$ cat config.mk
export PLATFORM = asap7
export DESIGN_NAME = uart_tx_ctrl
export DESIGN_NICKNAME = d
export VERILOG_FILES = /design/src/rtl/uart_pkg.sv /design/src/rtl/uart_tx_serializer.sv /design/src/rtl/uart_tx_ctrl.sv
export SDC_FILE = /design/constraint.sdc
export NUM_CORES = 1
export LEC_CHECK = 0
export BUFFER_PORTS_ARGS = -buffer_cell BUFx2_ASAP7_75t_R
export CAP_MARGIN = 10
export CORE_MARGIN = 1
export CORE_UTILIZATION = 60
export CORNER = TC
export DETAILED_ROUTE_END_ITERATION = 16
export PLACE_DENSITY = 0.85
export SLEW_MARGIN = 20
export SYNTH_ARGS = -nofsm -noshare
export SYNTH_HDL_FRONTEND = slang
export SYNTH_HIERARCHICAL = 1
export SYNTH_MINIMUM_KEEP_SIZE = 0
export SYNTH_SLANG_ARGS = --single-unit
export TNS_END_PERCENT = 50
$ cat constraint.sdc
# times in ps, capacitances in fF
create_clock -name clk -period 610 [get_ports clk]
set_input_delay 61 -clock clk [delete_from_list [all_inputs] [get_ports clk]]
set_output_delay 61 -clock clk [all_outputs]
set_load 5 [all_outputs]
$ cat src/rtl/uart_pkg.sv
// UART transmit shared definitions.
// State encoding, default width and line levels.
package uart_pkg;

  typedef enum logic [2:0] {
    IDLE   = 3'd0,
    START  = 3'd1,
    DATA   = 3'd2,
    PARITY = 3'd3,
    STOP   = 3'd4
  } tx_state_e;

  localparam int   DATA_WIDTH_DEF = 8;
  localparam logic LINE_IDLE      = 1'b1;
  localparam logic START_BIT      = 1'b0;
  localparam logic STOP_BIT       = 1'b1;

endpackage

$ cat src/rtl/uart_tx_serializer.sv
// UART TX shift register and bit counter.
// Counter tracks index of data bit on line.
module uart_tx_serializer
  import uart_pkg::*;
#(
  parameter int DATA_WIDTH = DATA_WIDTH_DEF
) (
  input  logic                  clk,
  input  logic                  RST_n,
  input  logic                  load,
  input  logic                  shift,
  input  logic [DATA_WIDTH-1:0] p_data,
  output logic                  ser_data,
  output logic                  ser_next,
  output logic                  ser_done
);

  localparam int CW =
    (DATA_WIDTH > 1) ? $clog2(DATA_WIDTH) : 1;
  localparam logic [CW-1:0] LAST =
    CW'(DATA_WIDTH - 1);

  logic [DATA_WIDTH-1:0] shift_q, shift_d;
  logic [CW-1:0]         cnt_q, cnt_d;

  // Load word or advance one bit.
  always_comb begin
    shift_d = shift_q;
    cnt_d   = cnt_q;
    if (load) begin
      shift_d = p_data;
      cnt_d   = '0;
    end else if (shift) begin
      shift_d = shift_q >> 1;
      cnt_d   = cnt_q + CW'(1);
    end
  end

  // Shift and count registers.
  always_ff @(posedge clk or negedge RST_n) begin
    if (!RST_n) begin
      shift_q <= '0;
      cnt_q   <= '0;
    end else begin
      shift_q <= shift_d;
      cnt_q   <= cnt_d;
    end
  end

  assign ser_data = shift_q[0];
  assign ser_next = shift_q[1];
  assign ser_done = (cnt_q == LAST);

endmodule

$ cat src/rtl/uart_tx_ctrl.sv
// UART TX controller: accept word, frame it,
// drive line one bit per clock.
module uart_tx_ctrl
  import uart_pkg::*;
#(
  parameter int DATA_WIDTH = DATA_WIDTH_DEF
) (
  input  logic                  clk,
  input  logic                  RST_n,
  input  logic [DATA_WIDTH-1:0] P_DATA,
  input  logic                  Data_Valid,
  input  logic                  PAR_EN,
  input  logic                  Par_bit,
  output logic                  LOAD,
  output logic                  TX_OUT,
  output logic                  Busy
);

  tx_state_e state_q, state_d;
  logic      tx_q, tx_d;
  logic      busy_q, busy_d;
  logic      par_en_q, par_en_d;
  logic      ser_load, ser_shift;
  logic      ser_data, ser_next, ser_done;

  uart_tx_serializer #(
    .DATA_WIDTH(DATA_WIDTH)
  ) u_ser (
    .clk     (clk),
    .RST_n   (RST_n),
    .load    (ser_load),
    .shift   (ser_shift),
    .p_data  (P_DATA),
    .ser_data(ser_data),
    .ser_next(ser_next),
    .ser_done(ser_done)
  );

  // Next state; line and busy follow next state.
  always_comb begin
    state_d   = state_q;
    tx_d      = LINE_IDLE;
    busy_d    = 1'b1;
    par_en_d  = par_en_q;
    ser_load  = 1'b0;
    ser_shift = 1'b0;
    unique case (state_q)
      IDLE: begin
        if (Data_Valid) begin
          ser_load = 1'b1;
          par_en_d = PAR_EN;
          state_d  = START;
          tx_d     = START_BIT;
        end else begin
          busy_d = 1'b0;
        end
      end
      START: begin
        state_d = DATA;
        tx_d    = ser_data;
      end
      DATA: begin
        if (ser_done) begin
          if (par_en_q) begin
            state_d = PARITY;
            tx_d    = Par_bit;
          end else begin
            state_d = STOP;
            tx_d    = STOP_BIT;
          end
        end else begin
          ser_shift = 1'b1;
          tx_d      = ser_next;
        end
      end
      PARITY: begin
        state_d = STOP;
        tx_d    = STOP_BIT;
      end
      STOP: begin
        state_d = IDLE;
        tx_d    = STOP_BIT;
        busy_d  = 1'b0;
      end
      default: begin
        state_d = IDLE;
        busy_d  = 1'b0;
      end
    endcase
  end

  // State and registered outputs.
  always_ff @(posedge clk or negedge RST_n) begin
    if (!RST_n) begin
      state_q  <= IDLE;
      tx_q     <= LINE_IDLE;
      busy_q   <= 1'b0;
      par_en_q <= 1'b0;
    end else begin
      state_q  <= state_d;
      tx_q     <= tx_d;
      busy_q   <= busy_d;
      par_en_q <= par_en_d;
    end
  end

  assign LOAD   = (state_q == IDLE);
  assign TX_OUT = tx_q;
  assign Busy   = busy_q;

endmodule

## Word level (Yosys, flattened, before mapping)

Cells that the tools add are included.

- Word-level logic and storage cells: 35
- Register bits: 17
- Input bits: 13
- Output and inout port bits: 3

- $add $sub $neg: 1
- Muxes and demuxes: 17
- Eq/ne operators: 6
- Reductions and logical operators: 5

Operators with widths:

| operator | number |
|---|---|
| $mux W8 | 2 |
| $mux W3 | 5 |
| $pmux W3 S4 | 1 |
| $mux W1 | 7 |
| $eq A3 B2 Y1 const B | 2 |
| $ne A2 B2 Y1 const B | 2 |
| $reduce_and A2 Y1 | 2 |
| $add A3 B1 Y3 const B | 1 |
| $eq A3 B1 Y1 const B | 1 |
| $eq A3 B3 Y1 const B | 1 |
| $logic_not A3 Y1 | 1 |
| $pmux W1 S3 | 1 |
| $reduce_or A3 Y1 | 1 |
| $pmux W1 S2 | 1 |
| $reduce_bool A2 Y1 | 1 |

## Logic depth before layout (Yosys ltp)

Gate-level depths: netlist of run 1.

- Depth in word-level cells: 5
- Mapped depth: 9
- Mapped depth without buffers: 7

## Cells and area by module

Netlist of run 1, hierarchy kept.

By module, submodules not included:

| module | times used | cells each | seq. area each (um^2) | area each (um^2) |
|---|---|---|---|---|
| uart_tx_serializer | 1 | 58 | 4.170 | 8.602 |
| uart_tx_ctrl | 1 | 40 | 2.274 | 5.234 |

## Least setup slack after synthesis of run 1

OpenSTA, ideal clock, no wires.

- Kind: reg2reg
- From: register u_ser.cnt_q[0]
- To: register u_ser.cnt_q[0]
- Slack: 352.6 ps
- Setup time: 18.8 ps
- Arrival: 238.6 ps
- Path buffers: 2
- Cell stages (with the launch flop): 9
- Data required time: 591.2 ps
- Clock period less this slack: 257.4 ps
- Path through: DFFASRHQNx1 -> OR3x1 -> INVx1 -> OR3x1 -> INVx1 -> BUFx12f -> BUFx12f -> XNOR2x2 -> AND2x2

- Cells in the longest elaborated chain, start to end: 4
- Elaborated cells on any way between the ends: 7
- Those cells by class: add/sub: 1; eq/ne: 1; mux: 4; reduce/logical: 1

Ends and longest elaborated chain:

| item | line | RTL |
|---|---|---|
| start, declared | uart_tx_serializer.sv:24 | `logic [CW-1:0] cnt_q, cnt_d;` |
| start signal, assigned | uart_tx_serializer.sv:46 | `cnt_q <= cnt_d;` |
| $eq A3 B3 Y1 | uart_tx_serializer.sv:52 | `assign ser_done = (cnt_q == LAST);` |
| net ser_done | uart_tx_ctrl.sv:24 | `logic ser_data, ser_next, ser_done;` |
| $mux W1 | uart_tx_ctrl.sv:63 | `if (ser_done) begin` |
| $mux W1 | uart_tx_ctrl.sv:47 | `unique case (state_q)` |
| net ser_shift | uart_tx_ctrl.sv:23 | `logic ser_load, ser_shift;` |
| $reduce_bool A2 Y1 (no source line) | n/a |  |

The timed path passes the listed nets, and every way through them passes these cells. The select of a mux whose other input is x is not followed.
A chain may end at the register's enable or synchronous reset.

## Worst setup path in the final report of run 1

- From: register state_q[1]
- To: register u_ser.shift_q[0]

- Cells in the longest elaborated chain, start to end: 3
- Elaborated cells on any way between the ends: 6
- Those cells by class: eq/ne: 1; mux: 3; reduce/logical: 2

Ends and longest elaborated chain:

| item | line | RTL |
|---|---|---|
| start, declared | uart_tx_ctrl.sv:19 | `tx_state_e state_q, state_d;` |
| start signal, assigned | uart_tx_ctrl.sv:100 | `state_q <= state_d;` |
| $eq A3 B2 Y1 / $logic_not A3 Y1 (equally long branches) | uart_tx_ctrl.sv:47 |  |
| $mux W1 | uart_tx_ctrl.sv:47 |  |
| $reduce_bool A2 Y1 (no source line) / $mux W8 (equally long branches) | n/a |  |
| end signal, assigned | uart_tx_serializer.sv:45 | `shift_q <= shift_d;` |
| end, declared | uart_tx_serializer.sv:23 | `logic [DATA_WIDTH-1:0] shift_q, shift_d;` |

Several ways; a longest one is shown, not always the timed one.

==> results of run 1 <==
cell usage after synthesis (2+ instances only):
cell type	count
OA211x2	8
AND4x1	2
NOR2x1	5
AND2x2	3
NAND2x1	10
AND3x1	3
OR3x1	5
OAI21x1	2
BUFx6f	3
BUFx12f	2
AO21x1	3
AO21x2	8
DFFASRHQNx1	17
TIEHIx1	2
OA21x2	2
INVx1	18
critical path: cells and delay by family, from the launching register on:
kind | cells | cell delay (ps)
AO/OA/AOI/OAI | 2 | 82
buffers and inverters | 1 | 51
flip-flops | 1 | 88
AND/OR/NAND/NOR | 1 | 80
state kept, by name, summed over array words and instances, names as in the netlist:
name / cells
Busy: 1
state_q: 3
TX_OUT: 1
u_ser/cnt_q: 3
par_en_q: 1
u_ser/shift_q: 8
area by class of cell:
cell class	count	area (µm²)	area share [%]
flip-flops and latches	17	6.44	40.4
multi-input cells	55	5.48	34.3
repair buffers	15	1.09	6.85
well taps	34	0.991	6.21
inverters	18	0.787	4.93
tie cells	17	0.744	4.66
clock buffers	4	0.423	2.65
stage by stage:
stage | power [mW] | worst slack, ps | util, % | hold WS (ps) | std cells
3_3_place_gp | 0.158 | 307 | 71.3 | 72.2 | 156
4_1_cts | 0.182 | 304 | 73.2 | 17.8 | 160
6_report | 0.183 | 301 | 73.2 | 15.2 | 160
2_1_floorplan | 0.164 | 353 | - | 34.3 | 113
5_1_grt | 0.189 | 290 | 73.2 | 15.2 | 160
3_5_place_dp | 0.160 | 309 | 71.3 | 72.8 | 156
routing by layer:
layer / routed length [µm] / up-vias
M5: 9 / 0
M2: 80 / 482
M3: 104 / 60
M7: 0 / -
M1: - / 355
M6: 0 / 0
M4: 17 / 16
power groups by stage:
| stage | combinational [mW] | clock (mW) | sequential, mW |
|---|---|---|---|
| floorplan | 0.0967 | 0 | 0.0675 |
| global placement | 0.0867 | 0 | 0.0715 |
| detailed placement | 0.0880 | 0 | 0.0719 |
| CTS | 0.0887 | 0.0228 | 0.0708 |
| global route | 0.0929 | 0.0238 | 0.0720 |
| finish | 0.0889 | 0.0228 | 0.0708 |
cell families (layout without fill, tap and decap cells):
kind of cell              count (synthesis)  in the layout
DFF                                      17             17
other                                     2             17
buffers and inverters                    24             37
xor gates and xnor gates                  1              1
and+or+nand+nor                          28             28
AOI/OAI and AO/OA                        26             26
final timing paths:
path / slack (ps) / endpoint / startpoint
setup / recovery: 301 / u_ser/shift_q[0] / state_q[1]
hold reg to reg: 76 / u_ser/cnt_q[1] / u_ser/cnt_q[1]
max in group asynchronous: 546 / TX_OUT / RST_n
setup reg to reg: 301 / u_ser/shift_q[0] / state_q[1]
hold / removal: 15 / u_ser/cnt_q[0] / RST_n
min in group clk: 29 / u_ser/shift_q[5] / P_DATA[5]
==> flow_metrics.env, run 1 <==
export IMPL_outcome="finished clean"
export IMPL_cp_cell_sequence="AND4x1, INVx1, OA211x2, AO21x2"
export IMPL_path_clk_slew_ps=33
export IMPL_ctsHoldBuffers=0
export IMPL_power_internal_uw=114
export IMPL_die_area_um2=46.3
export IMPL_syn_area_per_cell_um2=0.141
export IMPL_hold_viol=0
export IMPL_drv_cap=0
export IMPL_power_leakage_nw=9.55
export IMPL_synth_seq_area_share_pct=46.6
export IMPL_pwr_share_clk_pct=12.5
export IMPL_busiest_layer="M2"
export IMPL_final_setup_viol_count=0
export IMPL_cts_root_buffer="BUFx2"
export IMPL_cts_sinks=17
export IMPL_critPathMaxStageDelay_ps=88
export IMPL_critical_path_class="register to register"
export IMPL_die_w_um=6.80
export IMPL_cts_tree="built"
export IMPL_drt_iter0_drc=26
export IMPL_synthXorXnorAreaFrac_pct=1.16
export IMPL_synth_compound_area_share_pct=20.5
export IMPL_synth_warnings=33
export IMPL_netlist_instances=98
export IMPL_setup_tns_ps=0
export IMPL_synth_adder_area_share_pct=0
export IMPL_routed_via_count=913
export IMPL_async_flop_share_pct=100
export IMPL_nNetsFinal=140
export IMPL_worst_setup_path_start_kind="register"
export IMPL_hp_class="primary input to async pin"
export IMPL_reg2regPathDepth=4
export IMPL_ys_types=21
export IMPL_ys_flop_type="DFFASRHQNx1"
export IMPL_syn_to_final_growth_pct=15.4
export IMPL_power_frac_comb_pct=48.7
export IMPL_first_pass_iters=2
export IMPL_layout_drive_gt1_share_pct=32.5
export IMPL_cts_resized=0
export IMPL_grt_max_degree=19
export IMPL_synth_top_area_share_pct=46.6
export IMPL_placed_area_um2=15.5
export IMPL_n_antenna_cell=0
export IMPL_critPathRequiredTime_ps=651
export IMPL_final_max_slew_viol_count=0
export IMPL_slowest_stage="DFFASRHQNx1"
export IMPL_core_area_um2=21.8
export IMPL_cellPowerDensity_nw_per_um2=11400
export IMPL_p_seq_share_pct=38.8
export IMPL_cts_buffers=3
export IMPL_first_global_vias=871
export IMPL_grt_use_m2_pct=14.4
export IMPL_finalCritPeriodShare_pct=50.6
export IMPL_initial_core_util_pct=63.4
export IMPL_ant_nets=0
export IMPL_yosys_area_top_type="DFFASRHQNx1"
export IMPL_synth_area_leaders="DFFASRHQNx1, OA211x2, NAND2x1"
export IMPL_drc_errors=0
export IMPL_synth_comb_area_leader="compound AO/OA/AOI/OAI gates"
export IMPL_rows=17
export IMPL_slew_limit_headroom_pct=54.7
export IMPL_ir_worst_vdd_uv=4400
export IMPL_p_sw_share_pct=37.4
export IMPL_grt_util_all_layers_pct=6.33
export IMPL_wl_per_cell_um=1.32
export IMPL_synthSimpleGateAreaFrac_pct=17.9
export IMPL_grt_ovfl_total=0
export IMPL_rsz0062_at_grt="false"
export IMPL_worst_slew_pin_slew_ps=145
export IMPL_via_per_inst=5.71
export IMPL_h_tree_depth=1
export IMPL_skew_ps=4.84
export IMPL_crit_arrival_ps=350
export IMPL_fmax_ghz=3.24
export IMPL_ctsLongestPathBuffers=2
export IMPL_final_area_um2=16.0
export IMPL_numPortBuffers=15
export IMPL_period_minus_slack_ps=309
export IMPL_synth_seq_cells=17
export IMPL_grt_use_m4_pct=2.00
export IMPL_top_level_ports=16
export IMPL_endpoint_kind="register"
export IMPL_net_switching_power_uw=68.2
export IMPL_synth_area_um2=13.8
export IMPL_final_cell_mix="INVx1, BUFx2, DFFASRHQNx1, TIEHIx1, NAND2x1"
export IMPL_die_height_um=6.80
export IMPL_n_fill_cell=116
export IMPL_gp_congestion=0.481
export IMPL_post_cts_setup_buffers=0
export IMPL_hpwlAfterDp_um=156
export IMPL_wl_um=211
export IMPL_m3_usage_pct=12.4
export IMPL_crit_fanout=13
export IMPL_clock_latency_ps=46
export IMPL_grt_pass1_wl_um=357
No activity file was read; power rests on OpenSTA's default activity.
==> inputs of run 2 (changes only) <==
Settings changed: ABC_AREA set to 1, CORE_UTILIZATION 60 to 52, PLACE_DENSITY 0.85 to 0.77.
Clock period 610 ps to 252 ps, I/O delays scaled along.
==> run 2 against run 1 <==
Clock power increased by 82%. Die area rose by 24%. Setup slack lost 300 ps. Synthesized cell count up 16%. Count of clock-buffer cells in the layout unchanged. Design area up 37%. Final cell count increased by 38%. Critical path type unchanged. Largest power group unchanged.
==> flow_metrics.env, run 2 <==
export IMPL_first_global_vias=1096
export IMPL_top_level_ports=16
export IMPL_h_tree_depth=1
export IMPL_grt_pass1_wl_um=461
export IMPL_critPathRequiredTime_ps=283
export IMPL_rows=20
export IMPL_finalCritPeriodShare_pct=99.9
export IMPL_final_common_cell="BUFx2"
export IMPL_via_per_inst=5.12
export IMPL_cts_tree="built"
export IMPL_reg2regPathDepth=10
export IMPL_largest_register="u_ser/shift_q"
export IMPL_synthXorXnorAreaFrac_pct=0
export IMPL_synth_comb_area_leader="simple AND/OR/NAND/NOR gates"
export IMPL_critical_path_class="register to register"
export IMPL_crit_arrival_ps=283
export IMPL_n_antenna_cell=0
export IMPL_synth_area_leaders="DFFASRHQNx1, NAND2x1, NOR2x1"
export IMPL_cts_buffers=3
export IMPL_cts_root_buffer="BUFx2"
export IMPL_final_area_um2=21.9
export IMPL_ctsLongestPathBuffers=2
export IMPL_finalWorstSetupSlack_ps=0.246
export IMPL_first_pass_iters=2
export IMPL_largest_register_ffs=8
export IMPL_core_area_um2=29.7
export IMPL_hpwlAfterDp_um=206
export IMPL_async_flop_share_pct=100
export IMPL_synth_compound_area_share_pct=13.3
export IMPL_final_setup_viol_count=0
export IMPL_numPortBuffers=15
export IMPL_placed_area_um2=19.8
export IMPL_final_cell_mix="BUFx2, BUFx3, DFFASRHQNx1, TIEHIx1, NAND2x1"
export IMPL_endpoint_kind="register"
export IMPL_drc_errors=0
export IMPL_drt_iter0_drc=9
export IMPL_reg2reg_slack_ps=0.2
export IMPL_hold_depth=3
export IMPL_period_minus_slack_ps=252
export IMPL_die_area_um2=57.4
export IMPL_initial_core_util_pct=54.4
export IMPL_synth_seq_cells=17
export IMPL_syn_to_final_growth_pct=35.3
export IMPL_final_max_slew_viol_count=0
export IMPL_grt_max_degree=12
export IMPL_layout_drive_gt1_share_pct=45.6
export IMPL_hold_viol=0
export IMPL_r2r_end="u_ser/shift_q[6]"
export IMPL_synthSimpleGateAreaFrac_pct=33.4
export IMPL_crit_fanout=5
export IMPL_cellPowerDensity_nw_per_um2=29100
export IMPL_synth_seq_area_share_pct=39.8
export IMPL_grt_ovfl_total=0
export IMPL_clock_latency_ps=45
export IMPL_dp_slack_ps=-4.20
export IMPL_rsz0062_at_grt="true"
export IMPL_fmax_ghz=3.97
export IMPL_nNetsFinal=194
export IMPL_wl_um=281
export IMPL_ys_types=25
export IMPL_grt_util_all_layers_pct=6.24
export IMPL_ir_worst_vdd_uv=14900
export IMPL_worst_setup_path_start_kind="register"
export IMPL_cts_sinks=17
export IMPL_drv_cap=0
export IMPL_holdWs_ps=2.33
export IMPL_synth_adder_area_share_pct=0
export IMPL_rr_startpoint="u_ser/cnt_q[1]"
export IMPL_ant_nets=0
export IMPL_slew_limit_headroom_pct=83.5
export IMPL_synthTopCellsByCount="DFFASRHQNx1, INVx1, NAND2x1"
export IMPL_ys_flop_type="DFFASRHQNx1"
export IMPL_yosys_area_top_type="DFFASRHQNx1"
export IMPL_min_to="Busy"
export IMPL_power_leakage_nw=16.4
export IMPL_setup_tns_ps=0
export IMPL_die_w_um=7.58
export IMPL_hp_start="Data_Valid"
export IMPL_worst_slew_pin_slew_ps=52.7
export IMPL_synth_warnings=33
export IMPL_outcome="finished clean"
export IMPL_path_clk_slew_ps=30
export IMPL_syn_area_per_cell_um2=0.142
export IMPL_netlist_instances=114
export IMPL_gp_congestion=0.488
export IMPL_reg_top3="u_ser/shift_q x8, state_q x3, u_ser/cnt_q x3"
export IMPL_die_height_um=7.58
export IMPL_hp_class="primary input to register"
export IMPL_fin_util_pct=73.6
export IMPL_synth_area_um2=16.2
export IMPL_wl_per_cell_um=1.28
export IMPL_synth_top_area_share_pct=39.8
export IMPL_skew_ps=3.83
export IMPL_routed_via_count=1126
run 2: through the flow:
step           std cells  power [mW]
5_1_grt              220       0.663
2_1_floorplan        129       0.504
3_3_place_gp         196       0.549
6_report             220       0.637
4_1_cts              211       0.603
3_5_place_dp         196       0.555
run 2: routing by layer:
metal / vias to the layer above / routed length, µm / global-route usage [%] / part of all wire (%)
M1: 458 / - / - / -
M2: 599 / 101 / 14.1 / 36
M3: 59 / 143 / 12.4 / 51
M4: 10 / 26 / 1.43 / 9.3
M5: 0 / 9 / 2.55 / 3.2
M6: 0 / 0 / 0 / 0
M7: - / 0 / 0 / 0
run 2: what timing repair did:
action / CTS / global route
setup buffers: 1 / 9
pin swaps: 0 / 4
hold buffers: 10 / 0
gates resized for setup: 1 / 5
gates cloned: 0 / 0
setup endpoints to repair: 7 / 9
endpoints found under the hold margin: 24 / 0
run 2: critical path, stage by stage, from the launching register on:
cell and delay, ps:
DFFASRHQNx1 69, NOR2x1 20, NAND2x1 16, INVx2 13
INVx2 12, NAND3x2 22, INVx4 18, INVx8 11
NOR2x2 13, NAND2x1 15, AND3x2 28
run 2: cells by family (layout without fill, tap and decap cells):
| logic type | after synthesis | count (layout) |
|---|---|---|
| AO/OA/AOI/OAI | 19 | 19 |
| buffers and inverters | 25 | 76 |
| flip-flops | 17 | 17 |
| other | 2 | 17 |
| AND/OR/NAND/NOR | 51 | 51 |
run 2: report_power, final:
group	switching (mW)	internal (mW)
registers	0.0268	0.139
clock network	0.0252	0.0162
logic	0.233	0.198
total	0.285	0.353
run 2: worst max path at each step:
stage | startpoint | endpoint | cells after the start | slack [ps]
6_report | u_ser/cnt_q[1] | u_ser/shift_q[6] | 10 | 0.2
5_1_grt | u_ser/cnt_q[1] | u_ser/shift_q[6] | 10 | -6
4_1_cts | u_ser/cnt_q[1] | u_ser/shift_q[5] | 9 | 0.6
3_5_place_dp | u_ser/cnt_q[1] | u_ser/shift_q[5] | 9 | -4
3_3_place_gp | u_ser/cnt_q[0] | u_ser/shift_q[4] | 9 | 1
2_1_floorplan | state_q[2] | u_ser/shift_q[6] | 9 | -15
run 2: area by class of cell:
class                   instances  area, µm²
fillers                       161       7.84
multi-input cells              70       7.68
flip-flops and latches         17       6.44
repair buffers                 51       4.40
inverters                      21       1.17
well taps                      40       1.17
tie cells                      17      0.744
clock buffers                   4      0.292
==> inputs of run 3 (changes only) <==
Clock period 252 ps to 205 ps, I/O delays scaled along.
==> run 3 against run 2 <==
The flow now finishes with violations (setup timing). Count of clock-buffer cells in the layout is the same. Sequential share of layout area shrank 1.5 points. Register-to-register slack lost 49 ps. First-iteration DRC count grew to 2.7 times the previous value.
==> flow_metrics.env, run 3 (synthesized netlist as in run 2, its figures left out) <==
export IMPL_m3_usage_pct=15.0
export IMPL_ir_worst_vdd_uv=18400
export IMPL_place_inst=203
export IMPL_critPathRequiredTime_ps=233
export IMPL_hp_class="primary input to async pin"
export IMPL_ctsLongestPathBuffers=2
export IMPL_period_minus_slack_ps=254
export IMPL_reg_top3="u_ser/shift_q x8, state_q x3, u_ser/cnt_q x3"
export IMPL_critPathMaxStageDelay_ps=70
export IMPL_cts_sinks=17
export IMPL_violations="setup timing"
export IMPL_top_level_ports=16
export IMPL_outcome="complete, but fails checks"
export IMPL_skew_ps=3.65
export IMPL_drc_errors=0
export IMPL_cts_tree="built"
export IMPL_placed_area_um2=20.5
export IMPL_final_setup_viol_count=17
export IMPL_power_leakage_nw=18.1
export IMPL_core_area_um2=29.7
export IMPL_first_global_vias=1137
export IMPL_layout_drive_gt1_share_pct=48.9
export IMPL_largest_register_ffs=8
export IMPL_rsz0062_at_grt="true"
export IMPL_crit_fanout=4
export IMPL_final_common_cell="BUFx2"
export IMPL_wl_per_cell_um=1.35
export IMPL_cts_root_buffer="BUFx2"
export IMPL_worst_slew_pin_slew_ps=71.0
export IMPL_hpwlAfterDp_um=224
export IMPL_nNetsFinal=204
export IMPL_holdWs_ps=4.64
export IMPL_final_max_slew_viol_count=0
export IMPL_n_antenna_cell=0
export IMPL_grt_util_all_layers_pct=6.91
export IMPL_grt_pass1_wl_um=509
export IMPL_hold_viol=0
export IMPL_final_cell_mix="BUFx2, BUFx3, DFFASRHQNx1, TIEHIx1, NAND2x1"
export IMPL_die_w_um=7.58
export IMPL_dp_slack_ps=-53.4
export IMPL_rows=20
export IMPL_initial_core_util_pct=54.4
export IMPL_grt_use_m2_pct=14.8
export IMPL_largest_register="u_ser/shift_q"
export IMPL_ant_nets=0
export IMPL_drv_cap=0
export IMPL_endpoint_kind="register"
export IMPL_setup_tns_ps=-645
export IMPL_n_fill_cell=152
export IMPL_gp_congestion=0.480
export IMPL_grt_max_degree=17
export IMPL_cp_cell_sequence="NOR2x1, NAND2x1, INVx2, INVx3, NAND3x2, INVx4, INVx8, NOR2x2, NAND2x1, AND3x2"
export IMPL_drt_iter0_drc=24
export IMPL_crit_arrival_ps=282
export IMPL_path_clk_slew_ps=30
export IMPL_via_per_inst=5.23
export IMPL_finalWorstSetupSlack_ps=-49.1
export IMPL_numPortBuffers=15
export IMPL_cts_buffers=3
export IMPL_wl_um=310
export IMPL_slowest_stage="DFFASRHQNx1"
export IMPL_routed_via_count=1202
export IMPL_fmax_ghz=3.94
export IMPL_slew_limit_headroom_pct=77.8
export IMPL_final_cells=230
export IMPL_crit_top_cell="NAND2x1"
export IMPL_finalCritPeriodShare_pct=124
export IMPL_multi_input_area_um2=7.80
export IMPL_worst_setup_path_start_kind="register"
export IMPL_final_area_um2=23.1
export IMPL_syn_to_final_growth_pct=42.5
export IMPL_busiest_layer="M3"
export IMPL_die_height_um=7.58
export IMPL_first_pass_iters=2
export IMPL_h_tree_depth=1
export IMPL_cellPowerDensity_nw_per_um2=36700
export IMPL_critical_path_class="register to register"
export IMPL_grt_ovfl_total=0
export IMPL_clock_latency_ps=45
export IMPL_grt_use_m4_pct=1.71
export IMPL_seq_area_um2=6.44
export IMPL_die_area_um2=57.4
-- run 3: power by group --
part | internal [mW] | leakage, nW | total, mW | switching [mW]
clock network | 0.0199 | 0.273 | 0.0502 | 0.0303
registers | 0.171 | 2.92 | 0.200 | 0.0291
logic | 0.286 | 14.9 | 0.596 | 0.310
-- run 3: layout make-up --
type	count	share of cell area [%]
inverter	21	5.12
multi-input combinational	70	33.8
sequential	17	27.9
clock buffer	4	1.26
timing repair buffer	61	23.6
tap	40	5.06
tie	17	3.22
-- run 3: metal layers --
layer / routed length (µm) / share of wire (%) / vias up
M7: 0 / 0 / -
M6: 0 / 0 / 0
M5: 9 / 2.9 / 0
M4: 28 / 9.0 / 10
M3: 166 / 54 / 62
M2: 105 / 34 / 652
M1: - / - / 478
-- run 3: through the flow --
stage          power [mW]  util, %
3_5_place_dp        0.714     68.8
5_1_grt             0.876     77.5
4_1_cts             0.832     76.7
3_3_place_gp        0.704     68.8
2_1_floorplan       0.619        -
6_report            0.846     77.5
-- run 3: final timing paths --
path,from,endpoint,slack [ps],cells past startpoint
worst max-delay path,u_ser/cnt_q[1],u_ser/shift_q[6],-49,10
min in group clk,P_DATA[0],u_ser/shift_q[0],9,4
worst min-delay path,RST_n,TX_OUT,5,4
worst max register to register,u_ser/cnt_q[1],u_ser/shift_q[6],-49,10
worst min register to register,u_ser/shift_q[4],u_ser/shift_q[4],68,2
max in group asynchronous,RST_n,state_q[2],138,5
-- run 3: repair_timing --
action                     in CTS  in global routing
gates resized for setup        12                  2
pin swaps                      12                  6
setup buffers                  10                  2
gates cloned                    0                  0
setup endpoints to repair      17                 18
hold endpoints to repair       24                  0
hold buffers                   11                  0
-- run 3: worst max-delay path, delay by kind of cell (launching register included) --
family / cells / cell delay [ps]
simple gates: 6 / 112
flops: 1 / 70
buf+inv: 4 / 54
